`config.mk`:
```
export PLATFORM = ihp-sg13g2
export DESIGN_NAME = ram_sched
export DESIGN_NICKNAME = d
export VERILOG_FILES = /design/src/rtl/ram_sched_pkg.sv /design/src/rtl/rr_arb2.sv /design/src/rtl/ram_sched.sv
export SDC_FILE = /design/constraint.sdc
export NUM_CORES = 1
export LEC_CHECK = 0
export ABC_AREA = 1
export BUFFER_PORTS_ARGS = -buffer_cell sg13g2_buf_2
export CORE_ASPECT_RATIO = 0.8
export CORE_MARGIN = 25
export CORE_UTILIZATION = 45
export CTS_CLUSTER_SIZE = 6
export DETAILED_ROUTE_END_ITERATION = 8
export GPL_ROUTABILITY_DRIVEN = 0
export PLACE_DENSITY = 0.88
export SLEW_MARGIN = 20
export SYNTH_ARGS = -nofsm -noshare
export SYNTH_HDL_FRONTEND = slang
export SYNTH_SLANG_ARGS = --single-unit
```
`constraint.sdc`:
```
create_clock -name CLK -period 1.3 [get_ports CLK]
set_input_delay 0.26 -clock CLK [delete_from_list [all_inputs] [get_ports CLK]]
set_output_delay 0.26 -clock CLK [all_outputs]
set_load 0.01 [all_outputs]
```
`src/rtl/ram_sched_pkg.sv`:
```
// Shared types and helpers for the maze-level RAM scheduler.
package ram_sched_pkg;

  typedef enum logic [1:0] {
    IDLE  = 2'd0,
    CLEAR = 2'd1,
    SERVE = 2'd2
  } state_t;

  localparam logic [0:0] REQ_CGR = 1'b0;
  localparam logic [0:0] REQ_SQG = 1'b1;

  function automatic int unsigned depth_of(input int unsigned aw);
    return 32'd1 << aw;
  endfunction

endpackage

```
`src/rtl/rr_arb2.sv`:
```
// Two-way round-robin arbiter; on a tie the requester not granted last wins.
module rr_arb2
  import ram_sched_pkg::*;
(
  input  logic       CLK,
  input  logic       RST,
  input  logic [1:0] req,
  output logic [1:0] gnt
);

  logic last_q;

  always_comb begin
    gnt = 2'b00;
    if (req[REQ_CGR] && (!req[REQ_SQG] || (last_q == REQ_SQG))) begin
      gnt[REQ_CGR] = 1'b1;
    end else if (req[REQ_SQG]) begin
      gnt[REQ_SQG] = 1'b1;
    end
  end

  // Reset to "sqg last" so cgr wins the first tie.
  always_ff @(posedge CLK) begin
    if (RST) begin
      last_q <= REQ_SQG;
    end else if (|gnt) begin
      last_q <= gnt[REQ_SQG];
    end
  end

endmodule

```
`src/rtl/ram_sched.sv`:
```
// Maze-level RAM scheduler: clear sweep, round-robin write port, backtrace reads.
// Optional write-to-read bypass enabled by defining RAM_SCHED_FWD_EN.
module ram_sched
  import ram_sched_pkg::*;
#(
  parameter int unsigned ADDR_LEN = 6,
  parameter int unsigned DATA_LEN = 8
) (
  input  logic                CLK,
  input  logic                RST,
  input  logic                start_clr,
  output logic                clr_busy,
  output logic                clr_done,
  input  logic                cgr_req,
  input  logic [ADDR_LEN:0]   cgr_addr,
  input  logic [DATA_LEN-1:0] cgr_data,
  output logic                cgr_gnt,
  input  logic                sqg_req,
  input  logic [ADDR_LEN:0]   sqg_addr,
  input  logic [DATA_LEN-1:0] sqg_data,
  output logic                sqg_gnt,
  input  logic                bc_req,
  input  logic [ADDR_LEN:0]   bc_addr,
  output logic                bc_gnt,
  output logic                bc_rd_valid,
  output logic [DATA_LEN-1:0] bc_rd_data,
  output logic                ram_wr_en,
  output logic [ADDR_LEN:0]   ram_wr_addr,
  output logic [DATA_LEN-1:0] ram_wr_data,
  output logic [ADDR_LEN:0]   ram_rd_addr,
  input  logic [DATA_LEN-1:0] ram_rd_data
);

  localparam int unsigned AW    = ADDR_LEN + 1;
  localparam int unsigned DEPTH = depth_of(AW);
  localparam int unsigned CW    = AW + 1;

  state_t              state_q, state_d;
  logic [CW-1:0]       cnt_q, cnt_d;
  logic                clr_last;
  logic [1:0]          arb_req, arb_gnt;
  logic                busy_d, done_d, wr_en_d, rd_valid_d;
  logic [ADDR_LEN:0]   wr_addr_d, rd_addr_d;
  logic [DATA_LEN-1:0] wr_data_d;

  assign clr_last = (cnt_q == CW'(DEPTH - 1));

  // State and sweep counter.
  always_ff @(posedge CLK) begin
    if (RST) begin
      state_q <= IDLE;
      cnt_q   <= '0;
    end else begin
      state_q <= state_d;
      cnt_q   <= cnt_d;
    end
  end

  always_comb begin
    state_d = state_q;
    unique case (state_q)
      IDLE:    if (start_clr) state_d = CLEAR;
      CLEAR:   if (clr_last)  state_d = SERVE;
      SERVE:   if (start_clr) state_d = CLEAR;
      default: state_d = IDLE;
    endcase
  end

  // Writers only compete in SERVE, and not in the cycle a new sweep is launched.
  always_comb begin
    arb_req          = 2'b00;
    arb_req[REQ_CGR] = (state_q == SERVE) && !start_clr && cgr_req;
    arb_req[REQ_SQG] = (state_q == SERVE) && !start_clr && sqg_req;
  end

  rr_arb2 u_arb (
    .CLK (CLK),
    .RST (RST),
    .req (arb_req),
    .gnt (arb_gnt)
  );

  // Grants and next values of the registered outputs; clear writes are
  // pre-computed so ram_wr_* line up with clr_busy.
  always_comb begin
    cnt_d      = '0;
    busy_d     = 1'b0;
    done_d     = 1'b0;
    wr_en_d    = 1'b0;
    wr_addr_d  = ram_wr_addr;
    wr_data_d  = ram_wr_data;
    rd_addr_d  = ram_rd_addr;
    rd_valid_d = 1'b0;
    cgr_gnt    = 1'b0;
    sqg_gnt    = 1'b0;
    bc_gnt     = 1'b0;
    unique case (state_q)
      IDLE: begin
        if (start_clr) begin
          busy_d    = 1'b1;
          wr_en_d   = 1'b1;
          wr_addr_d = '0;
          wr_data_d = '0;
        end
      end
      CLEAR: begin
        if (clr_last) begin
          done_d = 1'b1;
        end else begin
          cnt_d     = cnt_q + CW'(1);
          busy_d    = 1'b1;
          wr_en_d   = 1'b1;
          wr_addr_d = cnt_d[AW-1:0];
          wr_data_d = '0;
        end
      end
      SERVE: begin
        bc_gnt     = bc_req;
        rd_valid_d = bc_req;
        if (bc_req) rd_addr_d = bc_addr;
        if (start_clr) begin
          busy_d    = 1'b1;
          wr_en_d   = 1'b1;
          wr_addr_d = '0;
          wr_data_d = '0;
        end else begin
          cgr_gnt = arb_gnt[REQ_CGR];
          sqg_gnt = arb_gnt[REQ_SQG];
          if (arb_gnt[REQ_CGR]) begin
            wr_en_d   = 1'b1;
            wr_addr_d = cgr_addr;
            wr_data_d = cgr_data;
          end else if (arb_gnt[REQ_SQG]) begin
            wr_en_d   = 1'b1;
            wr_addr_d = sqg_addr;
            wr_data_d = sqg_data;
          end
        end
      end
      default: ;
    endcase
  end

  always_ff @(posedge CLK) begin
    if (RST) begin
      clr_busy    <= 1'b0;
      clr_done    <= 1'b0;
      ram_wr_en   <= 1'b0;
      ram_wr_addr <= '0;
      ram_wr_data <= '0;
      ram_rd_addr <= '0;
      bc_rd_valid <= 1'b0;
    end else begin
      clr_busy    <= busy_d;
      clr_done    <= done_d;
      ram_wr_en   <= wr_en_d;
      ram_wr_addr <= wr_addr_d;
      ram_wr_data <= wr_data_d;
      ram_rd_addr <= rd_addr_d;
      bc_rd_valid <= rd_valid_d;
    end
  end

  // RAM read is asynchronous, so data is passed through in the valid cycle.
  always_comb begin
    bc_rd_data = '0;
    if (bc_rd_valid) begin
`ifdef RAM_SCHED_FWD_EN
      bc_rd_data = (ram_wr_en && (ram_wr_addr == ram_rd_addr)) ? ram_wr_data : ram_rd_data;
`else
      bc_rd_data = ram_rd_data;
`endif
    end
  end

endmodule

```
==> impl_metrics.tcl, run 1 <==
set metrics [dict create \
    cap_violations 0 \
    initial_core_util_pct 47.91 \
    dr_total_vias 2089 \
    clkSinkCount 37 \
    synthCells 249 \
    worstSetupEndpoint "ram_wr_data[3]$_SDFFE_PP0P_" \
    yosysSeqAreaShare_pct 50.61 \
    power.leakage_nw 180.0 \
    clk_latency_ns 0.23 \
    grt_pass1_vias 2130 \
    fin_crit_ns 1.300 \
    detailedPlace.worstSlack_ns -0.06376 \
    grt_max_degree 9 \
    rr_startpoint "cnt_q[0]$_SDFF_PP0_" \
    ys_warn_count 1 \
    ys_ff_latch 37 \
    synth.distinct_cells 24 \
    antenna_left 0 \
    dr_wl_metal3_um 4535 \
    crit_path_start_kind "flip-flop" \
    timing.final.ws_setup_ns -0.00008871 \
    antennaDiodeCount 0 \
    power_mw 2.433 \
    wire_per_inst_um 23.15 \
    cts_buffers 9 \
    r2r_slack_ns -0.00009 \
    critPathMaxFanout 8 \
    r2r_end "ram_wr_data[3]$_SDFFE_PP0P_" \
    dpl_cell_area_um2 4766 \
    die_area_um2 19440 \
    ir_drop_v 0.004668 \
    fmax_mhz 769.2 \
    area_growth_pct 41.74 \
    grt_pass1_wl_um 13920 \
    cp-end-kind "flip-flop" \
    first_pass_iters 4 \
    grtUsageTotal_pct 6.570 \
    num_tap_cells 0 \
    violations "setup timing" \
    hold_path_class "in -> reg" \
    report.final.slew_viol_count 0 \
    cts-root-buf "buf_4" \
    cts_max_path_buffers 2 \
    fin_worst_skew_ns 0.005436 \
    viasPerCell 5.058 \
    nets 459 \
    drc 0 \
    antenna_found_initial 0 \
    min_period_over_period_pct 100.0 \
    htreeDepth 3 \
    cts_tree "done" \
    setup_viol 1 \
    crit_type "reg -> reg" \
    wl_metal4_um 326 \
    final_cell_area_um2 5077 \
    metal2Wirelength_um 4700 \
    path_clk_slew_ns 0.04 \
    power_density_nw_per_um2 479.2 \
    syn_area_per_cell_um2 14.38 \
    final_core_util_pct 67.91 \
    required_ns 1.41 \
    worst_pin_slew_ns 0.2775 \
    fp-row-count 20 \
    slew_headroom_pct 88.93 \
    synth_area_um2 3582 \
    crit_arrival_ns 1.41 \
    grt-ovfl-total 0 \
    drv_fanout 0 \
    routed_wl_um 9562 \
    fin_tns_setup_ns -0.00008871 \
    chipHeight_um 129.8 \
    finalHoldViolCount 0 \
    ios 88 \
    io_buffers 87 \
    hpwl_um 7770 \
    reg2reg_depth 11 \
    core-area_um2 7475 \
    die_w_um 149.7 \
    outcome "finished with violations" \
    crit_path_start "cnt_q[0]$_SDFF_PP0_" \
    rsz0062_at_grt "true" \
    drive_gt1_share_pct 30.27 \
    drtIter0Drc 117 \
]
registers in the layout, summed over array words and instances, names as in the netlist:
signal / cells
clr_busy: 1
clr_done: 1
bc_rd_valid: 1
ram_wr_en: 1
ram_rd_addr: 7
ram_wr_data: 8
ram_wr_addr: 7
state_q: 2
cnt_q: 8
u_arb.last_q: 1
cell usage after synthesis:
cell	n	area [µm²]
inv_1	37	201.4
a22oi_1	1	10.85
buf_1	9	65.32
nand4_1	8	87.09
nand2_1	31	225.0
xor2_1	1	14.52
a21o_1	1	12.70
nand2_2	3	32.66
nor2_1	15	108.9
o21ai_1	17	154.2
buf_2	1	9.072
a21oi_1	26	235.9
tiehi	1	7.258
nor2b_1	13	117.9
nor3_1	3	27.22
nand3b_1	2	25.40
xnor2_1	2	29.03
mux2_1	1	18.14
buf_4	1	14.52
dfrbpq_1	37	1813
and3_1	1	12.70
nand2b_1	20	181.4
nor3_2	2	32.66
nand3_1	16	145.2
area by class of cell:
cell class,instances,area [µm²]
clock inverter,3,16.33
multi-input combinational,163,1519
tie,37,268.5
inverter,37,205.0
clock buffer,13,159.7
timing repair buffer,123,1092
fill,383,2399
sequential,37,1816
worst max-delay path, cell delays in order, from the launching register on:
cell	delay, ns
dfrbpq_2	0.21
nand3_1	0.12
nor3_2	0.13
nand4_1	0.17
nand2_2	0.07
nand2_2	0.06
nand2_2	0.07
nand2_2	0.09
buf_8	0.12
nand2_2	0.04
nand2_2	0.05
nor2b_1	0.05
worst min-delay path by stage:
| stage | cells after the start | slack [ns] | endpoint | start |
|---|---|---|---|---|
| global placement | 1 | 0.27 | cnt_q[0]$_SDFF_PP0_ | cnt_q[0]$_SDFF_PP0_ |
| finish | 2 | 0.18 | state_q[0]$_SDFFE_PP0P_ | RST |
| global route | 2 | 0.16 | state_q[0]$_SDFFE_PP0P_ | RST |
| CTS | 2 | 0.17 | state_q[0]$_SDFFE_PP0P_ | RST |
| detailed placement | 2 | 0.28 | ram_rd_addr[6]$_SDFFE_PP0P_ | ram_rd_addr[6]$_SDFFE_PP0P_ |
| floorplan | 2 | 0.26 | cnt_q[7]$_SDFF_PP0_ | cnt_q[7]$_SDFF_PP0_ |
timing repair:
item,CTS,global route
resized for setup,0,20
endpoints found under the setup margin,0,19
hold buffers,0,0
setup buffers,0,8
logic make-up after synthesis:
family                 after synthesis  share of synthesized area [%]
AND/OR/NAND/NOR                    114                          27.81
buffers and inverters               48                          8.105
AO/OA/AOI/OAI                       45                          11.55
flip-flops                          37                          50.61
XOR/XNOR                             3                          1.216
multiplexers                         1                         0.5066
other                                1                         0.2026
routing by layer:
metal / track usage (%) / share of wire, %
Metal5: 0 / 0
Metal4: 0 / 3.4
Metal3: 11.18 / 47
Metal2: 15.46 / 49
stage by stage:
| stage | hold WS, ns | instances |
|---|---|---|
| final | 0.1782 | 413 |
| after global placement | 0.2744 | 389 |
| after detailed placement | 0.2796 | 389 |
| after CTS | 0.1670 | 405 |
| after floorplan | 0.2582 | 285 |
| after global routing | 0.1632 | 413 |
cell usage in the layout (no fill, tap or decap):
cell      Yosys  final
nand4_1       8      8
nor2_1       15     14
inv_1        37     38
nand2b_1     20     20
buf_2         1     92
nand2_2       3     13
nor2b_1      13     11
nor3_2        2      2
tiehi         1     37
dfrbpq_2      0      2
nor3_1        3      3
mux2_1        1      1
nand3b_1      2      2
a21o_1        1      1
nor2b_2       0      2
buf_1         9     33
buf_8         0      2
dfrbpq_1     37     35
xnor2_1       2      2
nand2_1      31     21
xor2_1        1      1
buf_4         1      9
nor2_2        0      1
inv_2         0      2
and3_1        1      1
a21oi_1      26     26
a22oi_1       1      1
nand3_1      16     16
o21ai_1      17     17
power breakdown:
part,internal (mW),switching (mW)
Combinational,0.134,0.137
Clock,0.295,0.274
Sequential,1.58,0.0135
Total,2.01,0.424
Power figures use the tool's default switching activity.
==> run 2, diff against run 1 <==
Settings changed: CAP_MARGIN from default to 20, PLACE_DENSITY 0.88 to 0.87, SYNTH_HIERARCHICAL from default to 1.
==> run 2 against run 1 <==
Effect of this change: the run still ends with setup timing unresolved; die area rose by 1.8%; sequential cell count did not move; first-iteration DRC count rose by 23%; global-route usage fell by 0.073 points; combinational power fell by 28%; synthesized cell count rose by 1.2%; critical path depth fell by 3; fmax fell by 6.7%; routed wire length rose by 0.17%; setup slack got worse by 0.093 ns; cell count rose by 1.2%; critical endpoint is now cgr_gnt; largest power group unchanged.
==> impl_metrics.tcl, run 2 <==
set metrics [dict create \
    outcome "finished with violations" \
    violations "setup timing" \
    synthCells 252 \
    whs_endpoint "ram_rd_addr[0]$_SDFFE_PP0P_" \
    cts_max_path_buffers 2 \
    clk_latency_ns 0.22 \
    grt_pass1_vias 2147 \
    die_area_um2 19780 \
    hold_path_class "in -> reg" \
    crit_arrival_ns 1.13 \
    power.leakage_nw 203.9 \
    yosysSeqAreaShare_pct 49.24 \
    synth.top_cells.by_area "dfrbpq_1 49%, nand2_1 6.7%, a21oi_1 5.7%" \
    fin_worst_skew_ns 0.006006 \
    synthMostInstantiatedCell "dfrbpq_1" \
    cts_buffers 9 \
    report.final.slew_viol_count 0 \
    num_tap_cells 0 \
    synth.distinct_cells 23 \
    crit_type "reg -> out" \
    rsz0062_at_grt "true" \
    ys_ff_latch 37 \
    path_clk_slew_ns 0.04 \
    wire_per_inst_um 22.91 \
    cap_violations 0 \
    timing.final.ws_setup_ns -0.09276 \
    grt-ovfl-total 0 \
    regArea_um2 1814 \
    ys_warn_count 4 \
    chipHeight_um 130.9 \
    fmax_mhz 718.0 \
    crit_top_cell "nor2b_2" \
    viasPerCell 5.084 \
    synth-main-ff-cell "dfrbpq_1" \
    slowest_delay_ns 0.19 \
    synth_top_area_share_pct 49.24 \
    drtIter0Drc 144 \
    yosys-mux-area-fraction_pct 0.9857 \
    grt_pass1_wl_um 14280 \
    hpwl_um 7929 \
    routed_wl_um 9578 \
    synth_comb_area_leader "simple AND/OR/NAND/NOR gates" \
    cts_tree "done" \
    multi_input_area_um2 1566 \
    clkSinkCount 37 \
    core-area_um2 7963 \
    worstHoldStart "bc_addr[0]" \
    hold_slack_ns 0.2510 \
    antennaDiodeCount 0 \
    hold_depth 3 \
    required_ns 1.04 \
    final_common_cell "buf_2" \
    ir_drop_v 0.003573 \
    synth_xor_area_share_pct 1.183 \
    worstPathCellList "nor2b_2 -> nand2_2 -> nor2b_2 -> inv_2 -> a21oi_2 -> buf_8 -> nor2b_2 -> buf_2" \
    drive_gt1_share_pct 32.30 \
    antenna_left 0 \
    initial_core_util_pct 46.23 \
    die_w_um 151.1 \
    drv_fanout 0 \
    grtUsageTotal_pct 6.496 \
    critPathMaxFanout 4 \
    synth_compound_area_share_pct 10.00 \
    fin_crit_ns 1.393 \
    dr_total_vias 2125 \
    nFillCells 412 \
    first_pass_iters 4 \
    htreeDepth 3 \
    cp-end-kind "output port" \
    rr_startpoint "state_q[1]$_SDFFE_PP0P_" \
    synth_top_area_cell "dfrbpq_1" \
    synth_area_um2 3681 \
    r2r_end "ram_wr_addr[6]$_SDFFE_PP0P_" \
    cts-hold-fix-buffers 0 \
    io_buffers 87 \
    ios 88 \
    cts-root-buf "buf_4" \
    syn_area_per_cell_um2 14.61 \
    drc 0 \
    r2r_slack_ns -0.07 \
    detailedPlace.worstSlack_ns -0.1413 \
    setup_viol 17 \
    synth_top_cells_by_count "37 x dfrbpq_1, 34 x nand2_1, 30 x inv_1" \
    antenna_found_initial 0 \
    grt_max_degree 9 \
    slowest_stage "dfrbpq_2" \
    fin_tns_setup_ns -0.8537 \
    slew_headroom_pct 86.98 \
    final_cell_mix "95 x buf_2, 37 x tiehi, 36 x dfrbpq_1, 32 x inv_1" \
    nets 468 \
    reg_top3 "cnt_q x8, ram_wr_data x8" \
    synth-simple-area-share_pct 28.83 \
    crit_path_start_kind "flip-flop" \
    fp-row-count 21 \
    reg2reg_depth 10 \
    area_growth_pct 41.74 \
    min_period_over_period_pct 107.1 \
    power_density_nw_per_um2 436.2 \
    finalHoldViolCount 0 \
    worst_pin_slew_ns 0.3265 \
]
[run 2: per-layer routing]
| metal | share of wire, % | routed length [µm] | track usage (%) |
|---|---|---|---|
| Metal3 | 45 | 4355 | 10.93 |
| Metal5 | 0.29 | 28 | 0 |
| Metal2 | 50 | 4814 | 15.42 |
| Metal4 | 4.0 | 379 | 0.04536 |
[run 2: final cells by class]
type	count	area share (%)
Inverter	33	3.581
Clock buffer	9	2.503
Sequential cell	37	34.77
Timing Repair Buffer	132	23.68
Tie cell	37	5.146
Clock inverter	3	0.3129
Multi-Input combinational cell	167	30.01
[run 2: where the power goes]
part / internal, mW / switching (mW) / total, mW
sequential: 1.55 / 0.00606 / 1.56
combinational: 0.0928 / 0.101 / 0.194
clock: 0.260 / 0.261 / 0.521
total: 1.91 / 0.368 / 2.28
[run 2: per-stage QoR]
| step | util, % | instances | instance area (µm²) | total power [mW] |
|---|---|---|---|---|
| 2_1_floorplan | - | 287 | 3970 | 1.683 |
| 5_1_grt | 65.53 | 418 | 5218 | 2.353 |
| 6_report | 65.53 | 418 | 5218 | 2.276 |
| 3_3_place_gp | 61.79 | 397 | 4921 | 1.758 |
| 3_5_place_dp | 61.79 | 397 | 4921 | 1.766 |
| 4_1_cts | 64.75 | 417 | 5157 | 2.277 |
[run 2: cell families after synthesis]
| logic type | count (synthesis) |
|---|---|
| AND/OR/NAND/NOR | 122 |
| multiplexers | 2 |
| flip-flops | 37 |
| other | 2 |
| AO/OA/AOI/OAI | 40 |
| buffers and inverters | 46 |
| XOR/XNOR | 3 |
[run 2: timing repair]
action / in CTS / in global routing
setup endpoints to repair: 17 / 18
endpoints found under the hold margin: 0 / 0
resized for setup: 10 / 11
pin swaps: 13 / 11
setup buffers: 11 / 1
[run 2: worst max-delay path: cells and delay by family, from the launching register on]
family	cells	cell delay, ns
compound gates	1	0.11
flops	1	0.19
simple gates	4	0.38
buf+inv	3	0.23
[run 2: worst max path at each step]
stage	start	to	slack (ns)	cells after the start
floorplan	start_clr	ram_wr_addr[2]$_SDFFE_PP0P_	0.006	12
CTS	state_q[1]$_SDFFE_PP0P_	cgr_gnt	-0.09	8
global route	state_q[1]$_SDFFE_PP0P_	ram_wr_addr[6]$_SDFFE_PP0P_	-0.19	10
detailed placement	start_clr	ram_wr_addr[2]$_SDFFE_PP0P_	-0.14	14
finish	state_q[1]$_SDFFE_PP0P_	cgr_gnt	-0.09	8
global placement	start_clr	ram_wr_addr[2]$_SDFFE_PP0P_	-0.05	14
==> run 3, diff against run 2 <==
Settings changed: SETUP_SLACK_MARGIN from default to 0.05.
==> run 3 against run 2 <==
Effect of this change: the flow still finishes with violations (setup timing); non-clock buffer count rose by 11; sequential share of layout area fell by 0.85 points; count of clock-buffer cells in the layout increased by 4; fmax shrank 4.0%; sequential cell count unchanged; worst hold slack got worse by 0.018 ns; die area unchanged; clock power grew 11%; core utilization increased by 1.8 points; critical path depth increased by 1; combinational power rose by 4%; via count rose by 0.94%.
==> impl_metrics.tcl, run 3 (synthesis gave the netlist of run 2 again) <==
set metrics [dict create \
    die_w_um 151.1 \
    cts_buffers 9 \
    final_cell_mix "93 x buf_2, 44 x buf_1, 37 x tiehi, 34 x dfrbpq_1, 33 x inv_1" \
    antenna_found_initial 0 \
    fin_worst_skew_ns 0.006510 \
    fp-row-count 21 \
    fmax_mhz 689.4 \
    finalHoldViolCount 0 \
    metal2Wirelength_um 4977 \
    drtIter0Drc 128 \
    cp-end-kind "output port" \
    viasPerCell 4.954 \
    grt-ovfl-total 0 \
    drive_gt1_share_pct 31.41 \
    grtUsageTotal_pct 6.537 \
    nFillCells 397 \
    outcome "finished with violations" \
    reg_top3 "cnt_q x8, ram_wr_data x8" \
    fin_crit_ns 1.450 \
    power.leakage_nw 198.2 \
    chipHeight_um 130.9 \
    io_buffers 87 \
    antennaDiodeCount 0 \
    detailedPlace.worstSlack_ns -0.08517 \
    fin_tns_setup_ns -1.944 \
    antenna_left 0 \
    initial_core_util_pct 46.23 \
    die_area_um2 19780 \
    hpwl_um 7909 \
    wire_per_inst_um 22.43 \
    nets 479 \
    multi_input_area_um2 1560 \
    htreeDepth 3 \
    dpl_cell_area_um2 4899 \
    ios 88 \
    drc 0 \
    worst_pin_slew_ns 0.2615 \
    regArea_um2 1818 \
    final_core_util_pct 67.30 \
    crit_arrival_ns 1.19 \
    clk_latency_ns 0.23 \
    ir_drop_v 0.003372 \
    hold_path_class "in -> reg" \
    first_pass_iters 4 \
    final_cell_area_um2 5360 \
    area_growth_pct 45.59 \
    slew_headroom_pct 89.57 \
    routed_wl_um 9711 \
    core-area_um2 7963 \
    drv_fanout 0 \
    violations "setup timing" \
    crit_path_start_kind "flip-flop" \
    required_ns 1.04 \
    critPathMaxFanout 3 \
    setup_viol 19 \
    cts-root-buf "buf_4" \
    cts_tree "done" \
    power_density_nw_per_um2 436.3 \
    clkSinkCount 37 \
    rsz0062_at_grt "true" \
    wl_metal4_um 222 \
    crit_type "reg -> out" \
    grt_pass1_wl_um 14260 \
    report.final.slew_viol_count 0 \
    dr_total_vias 2145 \
    maxUsedRoutingLayer "Metal4" \
    min_period_over_period_pct 111.6 \
    grt_pass1_vias 2205 \
    path_clk_slew_ns 0.04 \
    timing.final.ws_setup_ns -0.1505 \
    dr_wl_metal3_um 4511 \
    num_tap_cells 0 \
    cts_max_path_buffers 2 \
    final_common_cell "buf_2" \
    cap_violations 0 \
    grt_max_degree 9 \
]
[run 3: repair_timing]
item | in CTS | in global routing
pin swaps | 15 | 6
cloned | 0 | 0
resized for setup | 13 | 9
setup endpoints to repair | 17 | 21
hold buffers | 0 | 0
setup buffers | 25 | 8
[run 3: layout make-up]
type | count | share of cell area [%]
sequential | 37 | 33.92
multi-input combinational | 167 | 29.11
timing repair buffer | 143 | 25.22
tie | 37 | 5.010
inverter | 33 | 3.453
clock buffer | 13 | 2.979
clock inverter | 3 | 0.3047
[run 3: final timing paths]
kind                                         startpoint                          end  depth (start not counted)  slack, ns
worst min register to register      cnt_q[7]$_SDFF_PP0_          cnt_q[7]$_SDFF_PP0_                          2       0.29
worst max register to register  state_q[1]$_SDFFE_PP0P_  ram_wr_data[4]$_SDFFE_PP0P_                         12      -0.13
worst max-delay path            state_q[1]$_SDFFE_PP0P_                      cgr_gnt                          9      -0.15
worst min-delay path                         bc_addr[2]  ram_rd_addr[2]$_SDFFE_PP0P_                          3       0.23
[run 3: report_power, final]
part           internal [mW]  switching (mW)  total [mW]
sequential              1.55         0.00646        1.56
combinational          0.103          0.0981       0.201
clock                  0.295           0.281       0.576
total                   1.95           0.385        2.34
[run 3: layer usage]
layer / GRT usage, % / vias to the layer above
Metal5: 0 / -
Metal4: 0 / 0
Metal3: 10.91 / 38
Metal2: 15.67 / 938
Metal1: - / 1169
[run 3: critical path: stages (launching register included)]
cell      delay (ns)
dfrbpq_2        0.20
nor2b_2         0.12
nand2_2         0.07
buf_1           0.09
nor2b_2         0.07
a21oi_2         0.09
buf_8           0.09
buf_8           0.07
nor2b_2         0.07
buf_2           0.09
[run 3: metrics by stage]
stage	power, mW	hold WS, ns	instances
6_report	2.338	0.2331	433
5_1_grt	2.416	0.2196	433
4_1_cts	2.344	0.2253	426
3_5_place_dp	1.765	0.2701	393
3_3_place_gp	1.758	0.2697	393
2_1_floorplan	1.684	0.2565	287
